`src/rtl/uart_pkg.sv`:
```
// Shared UART types and defaults: frame-state and parity-mode encodings,
// default oversampling and prescaler constants, and the 2-of-3 vote helper.
package uart_pkg;

  typedef enum logic [1:0] {
    PAR_NONE = 2'd0,
    PAR_EVEN = 2'd1,
    PAR_ODD  = 2'd2
  } parity_mode_e;

  typedef enum logic [2:0] {
    IDLE,
    START,
    DATA,
    PARITY,
    STOP
  } rx_state_e;

  localparam int DEF_OVERSAMPLE = 16;
  localparam int DEF_CLK_DIV    = 27;

  function automatic logic vote3(input logic a, input logic b, input logic c);
    return (a & b) | (a & c) | (b & c);
  endfunction

endpackage

```
`src/rtl/uart_baud_tick.sv`:
```
// CLK_DIV prescaler producing a one-clk sample tick. A synchronous restart
// realigns the tick phase to an external event such as a start-bit edge.
module uart_baud_tick
  import uart_pkg::*;
#(
  parameter int CLK_DIV = DEF_CLK_DIV
) (
  input  logic clk,
  input  logic rst_n,
  input  logic restart,
  output logic tick
);

  localparam int W = (CLK_DIV > 1) ? $clog2(CLK_DIV) : 1;
  localparam logic [W-1:0] LAST = W'(CLK_DIV - 1);

  logic [W-1:0] cnt;

  always_ff @(posedge clk or negedge rst_n) begin
    if (!rst_n) begin
      cnt <= '0;
    end else if (restart || cnt == LAST) begin
      cnt <= '0;
    end else begin
      cnt <= cnt + 1'b1;
    end
  end

  assign tick = !restart && (cnt == LAST);

endmodule

```
`src/rtl/uart_rx_param.sv`:
```
// Parametrised UART receiver with mid-bit sampling and a valid/ready output.
// Define UART_RX_MAJORITY_EN to take each bit as a 2-of-3 vote around mid-bit.
module uart_rx_param
  import uart_pkg::*;
#(
  parameter int DATA_BITS   = 8,
  parameter int PARITY_MODE = 1,
  parameter int STOP_BITS   = 1,
  parameter int OVERSAMPLE  = DEF_OVERSAMPLE,
  parameter int CLK_DIV     = DEF_CLK_DIV
) (
  input  logic                 clk,
  input  logic                 rst_n,
  input  logic                 data_rx,
  output logic [DATA_BITS-1:0] rx_data,
  output logic                 rx_valid,
  input  logic                 rx_ready,
  output logic                 parity_err,
  output logic                 frame_err,
  output logic                 overrun_err,
  output logic                 busy
);

  localparam parity_mode_e PMODE = parity_mode_e'(PARITY_MODE);
  localparam int HALF = OVERSAMPLE / 2;
`ifdef UART_RX_MAJORITY_EN
  // Decide on the last of the three vote ticks; later bits keep the same phase.
  localparam int FIRST_SAMPLE = HALF + 1;
`else
  localparam int FIRST_SAMPLE = HALF;
`endif
  localparam int TW = $clog2(OVERSAMPLE);
  localparam int BW = $clog2(DATA_BITS);
  localparam logic [TW-1:0] START_PT = TW'(FIRST_SAMPLE - 1);
  localparam logic [TW-1:0] BIT_PT   = TW'(OVERSAMPLE - 1);
  localparam logic [BW-1:0] LAST_BIT = BW'(DATA_BITS - 1);

  rx_state_e state, state_next;

  logic                 sync1, rx_s, rx_prev;
  logic                 tick, start_edge, sample_pt, bit_val;
  logic [TW-1:0]        tick_cnt;
  logic [BW-1:0]        bit_cnt;
  logic [DATA_BITS-1:0] shift_reg;
  logic                 par_bad, frame_bad, brk, word_done;

  always_ff @(posedge clk or negedge rst_n) begin
    if (!rst_n) begin
      sync1   <= 1'b1;
      rx_s    <= 1'b1;
      rx_prev <= 1'b1;
    end else begin
      sync1   <= data_rx;
      rx_s    <= sync1;
      rx_prev <= rx_s;
    end
  end

  uart_baud_tick #(.CLK_DIV(CLK_DIV)) u_tick (
    .clk     (clk),
    .rst_n   (rst_n),
    .restart (start_edge),
    .tick    (tick)
  );

`ifdef UART_RX_MAJORITY_EN
  logic [1:0] hist;

  always_ff @(posedge clk or negedge rst_n) begin
    if (!rst_n) begin
      hist <= 2'b11;
    end else if (tick) begin
      hist <= {hist[0], rx_s};
    end
  end

  assign bit_val = vote3(hist[1], hist[0], rx_s);
`else
  assign bit_val = rx_s;
`endif

  always_ff @(posedge clk or negedge rst_n) begin
    if (!rst_n) begin
      state <= IDLE;
    end else begin
      state <= state_next;
    end
  end

  always_comb begin
    state_next = state;
    unique case (state)
      IDLE:   if (start_edge) state_next = START;
      START:  if (sample_pt) state_next = bit_val ? IDLE : DATA;
      DATA:   if (sample_pt && bit_cnt == LAST_BIT)
                state_next = (PMODE == PAR_NONE) ? STOP : PARITY;
      PARITY: if (sample_pt) state_next = STOP;
      STOP: begin
        // A low stop bit (break) holds here until the line returns high.
        if (brk) begin
          if (rx_s) state_next = IDLE;
        end else if (sample_pt) begin
          if (bit_cnt != '0) state_next = IDLE;
          else if (bit_val && STOP_BITS == 1) state_next = IDLE;
        end
      end
      default: state_next = IDLE;
    endcase
  end

  always_comb begin
    busy       = (state != IDLE);
    start_edge = (state == IDLE) && rx_prev && !rx_s;
    sample_pt  = 1'b0;
    if (tick) begin
      unique case (state)
        START:        sample_pt = (tick_cnt == START_PT);
        DATA, PARITY: sample_pt = (tick_cnt == BIT_PT);
        STOP:         sample_pt = !brk && (tick_cnt == BIT_PT);
        default:      sample_pt = 1'b0;
      endcase
    end
  end

  always_ff @(posedge clk or negedge rst_n) begin
    if (!rst_n) begin
      tick_cnt  <= '0;
      bit_cnt   <= '0;
      shift_reg <= '0;
      par_bad   <= 1'b0;
      frame_bad <= 1'b0;
      brk       <= 1'b0;
      word_done <= 1'b0;
    end else begin
      word_done <= 1'b0;
      if (start_edge || sample_pt) begin
        tick_cnt <= '0;
      end else if (tick && busy) begin
        tick_cnt <= tick_cnt + 1'b1;
      end
      if (sample_pt) begin
        bit_cnt <= ((state == DATA && bit_cnt != LAST_BIT) || state == STOP) ?
                   bit_cnt + 1'b1 : '0;
      end
      if (start_edge) par_bad <= 1'b0;
      if (state == IDLE) brk <= 1'b0;
      if (sample_pt) begin
        unique case (state)
          DATA:   shift_reg <= {bit_val, shift_reg[DATA_BITS-1:1]};
          PARITY: par_bad <= ((^shift_reg) ^ bit_val) != (PMODE == PAR_ODD);
          STOP: begin
            if (bit_cnt == '0) begin
              frame_bad <= !bit_val;
              brk       <= !bit_val;
              word_done <= 1'b1;
            end
          end
          default: ;
        endcase
      end
    end
  end

  always_ff @(posedge clk or negedge rst_n) begin
    if (!rst_n) begin
      rx_data     <= '0;
      rx_valid    <= 1'b0;
      parity_err  <= 1'b0;
      frame_err   <= 1'b0;
      overrun_err <= 1'b0;
    end else begin
      overrun_err <= 1'b0;
      if (word_done) begin
        if (!rx_valid || rx_ready) begin
          rx_data    <= shift_reg;
          rx_valid   <= 1'b1;
          parity_err <= par_bad;
          frame_err  <= frame_bad;
        end else begin
          overrun_err <= 1'b1;
        end
      end else if (rx_valid && rx_ready) begin
        rx_valid   <= 1'b0;
        parity_err <= 1'b0;
        frame_err  <= 1'b0;
      end
    end
  end

endmodule

```
`config.mk`:
```
export PLATFORM = ihp-sg13g2
export DESIGN_NAME = uart_rx_param
export DESIGN_NICKNAME = d
export VERILOG_FILES = /design/src/rtl/uart_pkg.sv /design/src/rtl/uart_baud_tick.sv /design/src/rtl/uart_rx_param.sv
export SDC_FILE = /design/constraint.sdc
export NUM_CORES = 1
export LEC_CHECK = 0
export BUFFER_PORTS_ARGS = -buffer_cell sg13g2_buf_2
export CAP_MARGIN = 40
export CORE_MARGIN = 20
export CORE_UTILIZATION = 58
export DETAILED_ROUTE_END_ITERATION = 8
export PLACE_DENSITY = 0.9
export SLEW_MARGIN = 20
export SYNTH_ARGS = -nofsm -noshare
export SYNTH_HDL_FRONTEND = slang
export SYNTH_SLANG_ARGS = --single-unit
```
`constraint.sdc`:
```
create_clock -name clk -period 1.6 [get_ports clk]
set_input_delay 0.16 -clock clk [delete_from_list [all_inputs] [get_ports clk]]
set_output_delay 0.16 -clock clk [all_outputs]
set_load 0.02 [all_outputs]
```
==> reports/summary.txt, run 1 <==
Status - finished clean
Vias - 1414
GRT Total Usage - 5.48%
Pins over their fanout limit - 0
Core box area - 5950 µm²
Sequential area share after synthesis - 56.3%
VDD IR max - 2.81 mV
Critical path capture point type - flop
Final core occ - 67.0%
Largest net degree at the start of global routing - 9
Count of final hold-check violations - 0
Max Cap Viol - 0
Clk buf depth - 2
Crit path launch - u_tick.cnt[0]
Cells after Synth - 192
Setup bufs post-CTS - 0
Register bit total from synthesis - 42
Worst setup path class - flop to flop
YS warnings - 1
Clock transition at the registers of the reported paths - 50 ps
Num CTS Buffers - 9
Avg Cell Area, Syn - 19.0 µm²
PwrDens - 560 nW/µm²
Hold Startpoint - data_rx
Drt first pass iters - 4
Antenna cells - 0
Post-DP HPWL - 3900 µm
Clk_skew - 5.82 ps
Worst min-delay path category - input pin to flop
Non-Filler Cell Area, Final - 3990 µm²
Critical R2R Launch - u_tick.cnt[0]
Htree depth - 3
Share of layout cells above drive strength 1 - 15.3%
Worst hold slack - 35.0 ps
Post-Place Cells - 214
Final ANT Viol Nets - 0
Die width - 119 µm
CTS Hold Bufs - 0
Mapped cell area - 3650 µm²
Starting Density - 61.4%
Antenna violations before repair - 0
RSZ-0062 raised after global routing - no
Resize count post-CTS - 0
CTS tree - done
Final setup viols - 0
Syn_nets - 196
Critical Path Fanout Max - 8
Crit path DAT - 1480 ps
Vias in the first global route - 1397
RePlAce Congestion - 0.462
Placed Instance Area - 3820 µm²
Fin. max-slew vios - 0
CTS root buf - buf_4
Slew HR - 87.7%
Setup crit start kind - flop
Via density - 6.17
Wirelength per Cell - 22.6 µm
Worst Tran Pin Value - 310 ps
Number of I/O pins - 17
Syn-to-layout area delta - 9.14%
Tmin final - 1370 ps
Max Fclk - 731 MHz
CTS Sinks - 42
Clock latency on the worst-skew pair - 230 ps
Fin cells - 229
DR iter-0 viols - 71
Leak - 144 nW
Sum Neg Setup Slack - 0 ps
Total gr overflow - 0
Tcrit/Tclk final - 85.5%
Port-buffer cells - 16
DRC Markers - 0
Die span in y - 119 µm
CP Data Required Time - 1710 ps
Die Area - 14200 µm²
First-pass GRT wire length - 8380 µm
# Taps - 0
Synth cell types - 28
Row cnt - 20
Drt total wl - 5180 µm
Nets@finish - 229
through the flow:
step	setup slack [ps]	power, mW
3_5_place_dp	251	1.80
5_1_grt	103	2.33
4_1_cts	235	2.24
2_1_floorplan	344	1.74
6_report	233	2.23
3_3_place_gp	294	1.78
cells in the final DEF, fill, tap and decap left out, types with 8 or more instances in the layout:
cell and count:
dfrbpq_1 42, o21ai_1 20, mux2_1 18, nor2_1 17, buf_2 17, inv_1 13
a21oi_1 11, nand2_1 10, buf_1 10, buf_4 9, xnor2_1 8, nor2b_1 8
path summary, 6_finish.rpt:
check / to / cells past startpoint / slack (ps)
min in group asynchronous: rx_prev / 1 / 150
max in group asynchronous: sync1 / 3 / 990
max: frame_bad / 6 / 230
max reg2reg: frame_bad / 6 / 230
min: sync1 / 2 / 40
min reg2reg: bit_val / 0 / 200
final cells by class:
| cell class | instances | area, µm² |
|---|---|---|
| Timing Repair Buffer | 27 | 227 |
| Sequential cell | 42 | 2060 |
| Fill cell | 280 | 1970 |
| Inverter | 8 | 45.4 |
| Multi-Input combinational cell | 137 | 1490 |
| Clock buffer | 9 | 131 |
| Clock inverter | 6 | 32.7 |
Yosys cell counts:
master / n / area share (%)
buf_8: 1 / 0.65
xnor2_1: 8 / 3.2
inv_2: 1 / 0.20
nor2_2: 1 / 0.30
a22oi_1: 4 / 1.2
nor2_1: 17 / 3.4
buf_1: 2 / 0.40
nand3_1: 7 / 1.7
nor3_1: 6 / 1.5
or3_2: 1 / 0.40
and2_1: 4 / 0.99
mux2_1: 18 / 8.9
nand4_1: 2 / 0.60
nand3b_1: 2 / 0.70
nand2_1: 10 / 2.0
nor4_2: 3 / 1.8
a21oi_1: 11 / 2.7
nand2_2: 2 / 0.60
a21o_1: 1 / 0.35
xor2_1: 3 / 1.2
buf_2: 2 / 0.50
nor2b_1: 8 / 2.0
o21ai_1: 20 / 5.0
dfrbpq_1: 42 / 56
nand2b_1: 5 / 1.2
nand2b_2: 1 / 0.40
inv_1: 7 / 1.0
or2_1: 3 / 0.75
where the power goes:
group	internal [mW]	switching, mW	total, mW
clock network	0.218	0.232	0.449
logic	0.0805	0.0890	0.169
registers	1.54	0.0729	1.61
total	1.84	0.394	2.23
routing by layer:
layer   vias up  wire (µm)  part of all wire (%)  track usage [%]
Metal3       28       2040                    39             7.75
Metal4        0        154                   3.0            0.170
Metal2      619       2980                    58             15.0
Metal1      767          -                     -                -
Metal5        -          0                     0                0
cells by family after synthesis:
kind of cell              after synthesis  share of synthesized area (%)
muxes                                  18                           8.94
DFF                                    42                           56.3
and+or+nand+nor                        72                           18.3
AOI/OAI and AO/OA                      36                           9.24
buffers and inverters                  13                           2.78
xor gates and xnor gates               11                           4.37
worst max-delay path, cell delays in order, from the launching register on:
cell and delay [ps]:
dfrbpq_1 240, nand2b_2 140, nor4_2 200, nand2_2 100, buf_1 160, nor4_2 210
mux2_1 200
No activity file was read; power rests on OpenSTA's default activity.
==> run 2, diff against run 1 <==
--- a/config.mk
+++ b/config.mk
@@ -7,6 +7,7 @@
 export LEC_CHECK = 0
 export BUFFER_PORTS_ARGS = -buffer_cell sg13g2_buf_2
 export CAP_MARGIN = 40
+export CORE_ASPECT_RATIO = 0.9
 export CORE_MARGIN = 20
 export CORE_UTILIZATION = 58
 export DETAILED_ROUTE_END_ITERATION = 8
==> run 2 against run 1 <==
Total power shrank 0.30%. Via count rose by 1.5%. Clock skew shrank 1.4 ps. Worst setup slack worse by 43 ps. Register-to-register slack got worse by 40 ps. Cell count is 0.44% higher. Largest cell class unchanged.
==> reports/summary.txt, run 2 (synthesis results as in run 1) <==
Largest net degree at the start of global routing - 9
First-pass GRT wire length - 8580 µm
Tcrit/Tclk final - 88.1%
Total gr overflow - 0
Worst setup path class - flop to flop
Setup crit start kind - flop
Status - finished clean
Metal3 Routed Length - 2160 µm
Row cnt - 19
DRC Markers - 0
Via density - 6.24
CTS root buf - buf_4
Drt first pass iters - 4
Antenna violations before repair - 0
Clock transition at the registers of the reported paths - 40 ps
Port-buffer cells - 16
Commonest non-fill, non-tap cell in the layout - dfrbpq_1
VDD IR max - 3.91 mV
CP Data Required Time - 1700 ps
Max Fclk - 709 MHz
Max Cap Viol - 0
Worst min-delay path category - input pin to flop
Syn-to-layout area delta - 9.34%
Leak - 145 nW
Worst Tran Pin Value - 317 ps
Num CTS Buffers - 9
RSZ-0062 raised after global routing - no
Final setup margin - 190 ps
Vias in the first global route - 1458
Drt total wl - 5050 µm
Die Area - 14300 µm²
Count of final hold-check violations - 0
Sum Neg Setup Slack - 0 ps
Critical path capture point type - flop
RePlAce Congestion - 0.502
Critical Path Fanout Max - 8
Nets@finish - 230
Crit path DAT - 1510 ps
Clock latency on the worst-skew pair - 220 ps
Pins over their fanout limit - 0
Number of I/O pins - 17
Htree depth - 3
Setup bufs post-CTS - 0
# fillers - 281
DR iter-0 viols - 94
Resize count post-CTS - 0
CTS Sinks - 42
Tmin final - 1410 ps
PwrDens - 557 nW/µm²
Core box area - 5960 µm²
GRT Total Usage - 5.27%
Reg-to-reg slack, setup - 190 ps
Setup Slack @ Placement - 231 ps
Slew HR - 87.3%
Final ANT Viol Nets - 0
Die width - 124 µm
Die span in y - 115 µm
Wirelength per Cell - 22.0 µm
Vias - 1435
CTS tree - done
Share of layout cells above drive strength 1 - 15.2%
Fin. max-slew vios - 0
Metal4 wire len - 131 µm
Clk buf depth - 2
Starting Density - 61.2%
Most frequent cells in the layout - 42 x dfrbpq_1, 20 x o21ai_1, 18 x mux2_1
Clk_skew - 4.41 ps
CTS Hold Bufs - 0
Post-DP HPWL - 3870 µm
# Taps - 0
Final setup viols - 0
Antenna cells - 0
Wl on Metal2 - 2770 µm
## run 2: changes by cell type in the layout (fill, tap and decap cells not counted)
cell / change
buf_1: +1
## run 2: final cells by class
| cell class | count | area [µm²] | share of cell area (%) |
|---|---|---|---|
| sequential | 42 | 2060 | 51.5 |
| multi-input combinational | 137 | 1490 | 37.4 |
| timing repair buffer | 28 | 234 | 5.86 |
| clock buffer | 9 | 131 | 3.27 |
| inverter | 8 | 45.4 | 1.14 |
| clock inverter | 6 | 32.7 | 0.818 |
## run 2: worst paths after layout
path,start,to,depth (start not counted)
min reg2reg,sync1,bit_val,0
min in group asynchronous,rst_n,rx_data[4],1
min,data_rx,sync1,2
max in group asynchronous,rst_n,bit_cnt[2],3
max,u_tick.cnt[0],bit_cnt[1],7
max reg2reg,u_tick.cnt[0],bit_cnt[1],7
## run 2: metal layers
metal	vias to the layer above	part of all wire [%]	track usage (%)
Metal4	0	2.6	0
Metal2	639	55	14.1
Metal3	30	43	7.74
Metal1	766	-	-
Metal5	-	0	0
## run 2: stage by stage
step	cells	area, µm²	power [mW]	hold WS, ps	util (%)
after floorplan	192	3650	1.74	184	-
after global placement	215	3830	1.78	184	64.2
after detailed placement	215	3830	1.80	195	64.2
after CTS	230	3990	2.24	31.0	67.0
after global routing	230	3990	2.32	19.3	67.0
final	230	3990	2.23	41.9	67.0
## run 2: worst max-delay path, stage by stage (launching register included)
cell and delay (ps):
dfrbpq_1 230, nand2b_2 140, nor4_2 230, nand2_2 100
buf_1 160, nor3_1 210, nand2b_1 130, nand3_1 80
## run 2: power by group
| group | internal [mW] | switching (mW) | total [mW] |
|---|---|---|---|
| Sequential | 1.54 | 0.0739 | 1.61 |
| Clock | 0.218 | 0.227 | 0.445 |
| Combinational | 0.0809 | 0.0852 | 0.166 |
| Total | 1.84 | 0.386 | 2.23 |
==> run 3, diff against run 2 <==
--- a/config.mk
+++ b/config.mk
@@ -7,7 +7,7 @@
 export LEC_CHECK = 0
 export BUFFER_PORTS_ARGS = -buffer_cell sg13g2_buf_2
 export CAP_MARGIN = 40
-export CORE_ASPECT_RATIO = 0.9
+export CORE_ASPECT_RATIO = 1.2
 export CORE_MARGIN = 20
 export CORE_UTILIZATION = 58
 export DETAILED_ROUTE_END_ITERATION = 8
==> run 3 against run 2 <==
Cell count rose by 0.43%. Final area rose by 0.14%. Non-clock buffer count up 1. Sequential share of layout area is 0.070 points lower. Clock-buffer cell count is the same. Utilization down 0.17 points. Maximum frequency fell by 0.21%. Total power up 0.99%. Register-to-register slack barely moved. Global-route usage grew 0.62 points. Worst setup slack lost 2.9 ps. Largest cell class unchanged. Largest power group unchanged.
==> reports/summary.txt, run 3 (synthesis results as in run 1) <==
Status - finished clean
Worst min-delay path category - input pin to flop
Placed Instance Area - 3840 µm²
Port-buffer cells - 16
R2r endpoint - frame_bad
Worst hold slack - 41.1 ps
First-pass GRT wire length - 9160 µm
Final setup viols - 0
CTS tree - done
Slew HR - 87.2%
RSZ-0062 raised after global routing - no
Fin cells - 231
Vias in the first global route - 1403
Final core occ - 66.8%
Most frequent cells in the layout - 42 x dfrbpq_1, 20 x o21ai_1, 18 x mux2_1
Number of I/O pins - 17
WHS Endpoint - sync1
Syn-to-layout area delta - 9.49%
Comb pwr share - 8.0%
Total power - 2.25 mW
Core box area - 5990 µm²
Die span in y - 127 µm
Clock transition at the registers of the reported paths - 40 ps
Antenna cells - 0
Clk_skew - 4.36 ps
Largest net degree at the start of global routing - 9
Nets@finish - 231
# Taps - 0
Worst setup path class - flop to flop
Via density - 6.20
Total gr overflow - 0
CP Data Required Time - 1700 ps
Post-DP HPWL - 3900 µm
Clk buf depth - 2
Max Cap Viol - 0
Fin. max-slew vios - 0
Sw power - 409 µW
Clock latency on the worst-skew pair - 220 ps
Critical R2R Launch - u_tick.cnt[0]
Tcrit/Tclk final - 88.3%
Drt total wl - 5520 µm
Count of final hold-check violations - 0
Wirelength per Cell - 23.9 µm
Vias - 1432
Sw Share - 18.2%
Post-Place Cells - 216
Drt first pass iters - 4
R2R cell count - 6
Reg-to-reg slack, setup - 190 ps
Num CTS Buffers - 9
Final setup margin - 187 ps
Non-Filler Cell Area, Final - 4000 µm²
Crit path DAT - 1520 ps
Setup crit start kind - flop
Htree depth - 3
GRT Total Usage - 5.88%
Setup bufs post-CTS - 0
Die Area - 14300 µm²
CTS root buf - buf_4
Pins over their fanout limit - 0
CTS Sinks - 42
Hold path depth - 2
Starting Density - 61.0%
PwrDens - 562 nW/µm²
Sequential share of power - 71.8%
Max Fclk - 708 MHz
Share of layout cells above drive strength 1 - 14.7%
Sum Neg Setup Slack - 0 ps
Leak - 151 nW
DRC Markers - 0
CTS Hold Bufs - 0
Antenna violations before repair - 0
Pint - 1.84 mW
Critical Path Fanout Max - 8
Clock Power Share - 20.2%
Row cnt - 22
VDD IR max - 2.48 mV
Tmin final - 1410 ps
Resize count post-CTS - 0
Final ANT Viol Nets - 0
Commonest non-fill, non-tap cell in the layout - dfrbpq_1
Critical path capture point type - flop
Die width - 112 µm
RePlAce Congestion - 0.470
DR iter-0 viols - 47
Setup Slack @ Placement - 213 ps
Worst Tran Pin Value - 320 ps
Hold Startpoint - data_rx
## run 3: power groups by stage
stage,combinational [mW],clock [mW],sequential (mW)
2_1_floorplan,0.127,0,1.61
6_report,0.179,0.455,1.61
5_1_grt,0.203,0.509,1.62
4_1_cts,0.177,0.465,1.61
3_5_place_dp,0.160,0,1.63
3_3_place_gp,0.156,0,1.63
## run 3: worst max-delay path, stage by stage (launching register included)
cell	delay [ps]
dfrbpq_1	230
nand2b_2	140
nor4_2	210
nand2_2	110
buf_1	160
nor4_2	230
mux2_1	210
## run 3: worst max-delay path by stage
| stage | to | startpoint |
|---|---|---|
| 3_5_place_dp | frame_bad | u_tick.cnt[0] |
| 6_report | frame_bad | u_tick.cnt[0] |
| 4_1_cts | frame_bad | u_tick.cnt[0] |
| 5_1_grt | frame_bad | u_tick.cnt[0] |
| 2_1_floorplan | shift_reg[7] | u_tick.cnt[0] |
| 3_3_place_gp | frame_bad | u_tick.cnt[0] |
## run 3: cell type report
| type | instances | area (µm²) |
|---|---|---|
| Sequential cell | 42 | 2060 |
| Fill cell | 258 | 1990 |
| Multi-Input combinational cell | 137 | 1490 |
| Timing Repair Buffer | 29 | 240 |
| Clock buffer | 9 | 131 |
| Inverter | 8 | 45.4 |
| Clock inverter | 6 | 32.7 |
## run 3: layer usage
metal   vias up  part of all wire [%]  global-route usage (%)  wire, µm
Metal3       32                    41                    8.35      2240
Metal1      769                     -                       -         -
Metal2      631                    57                    16.2      3120
Metal5        -                     0                       0         0
Metal4        0                   2.8                       0       157
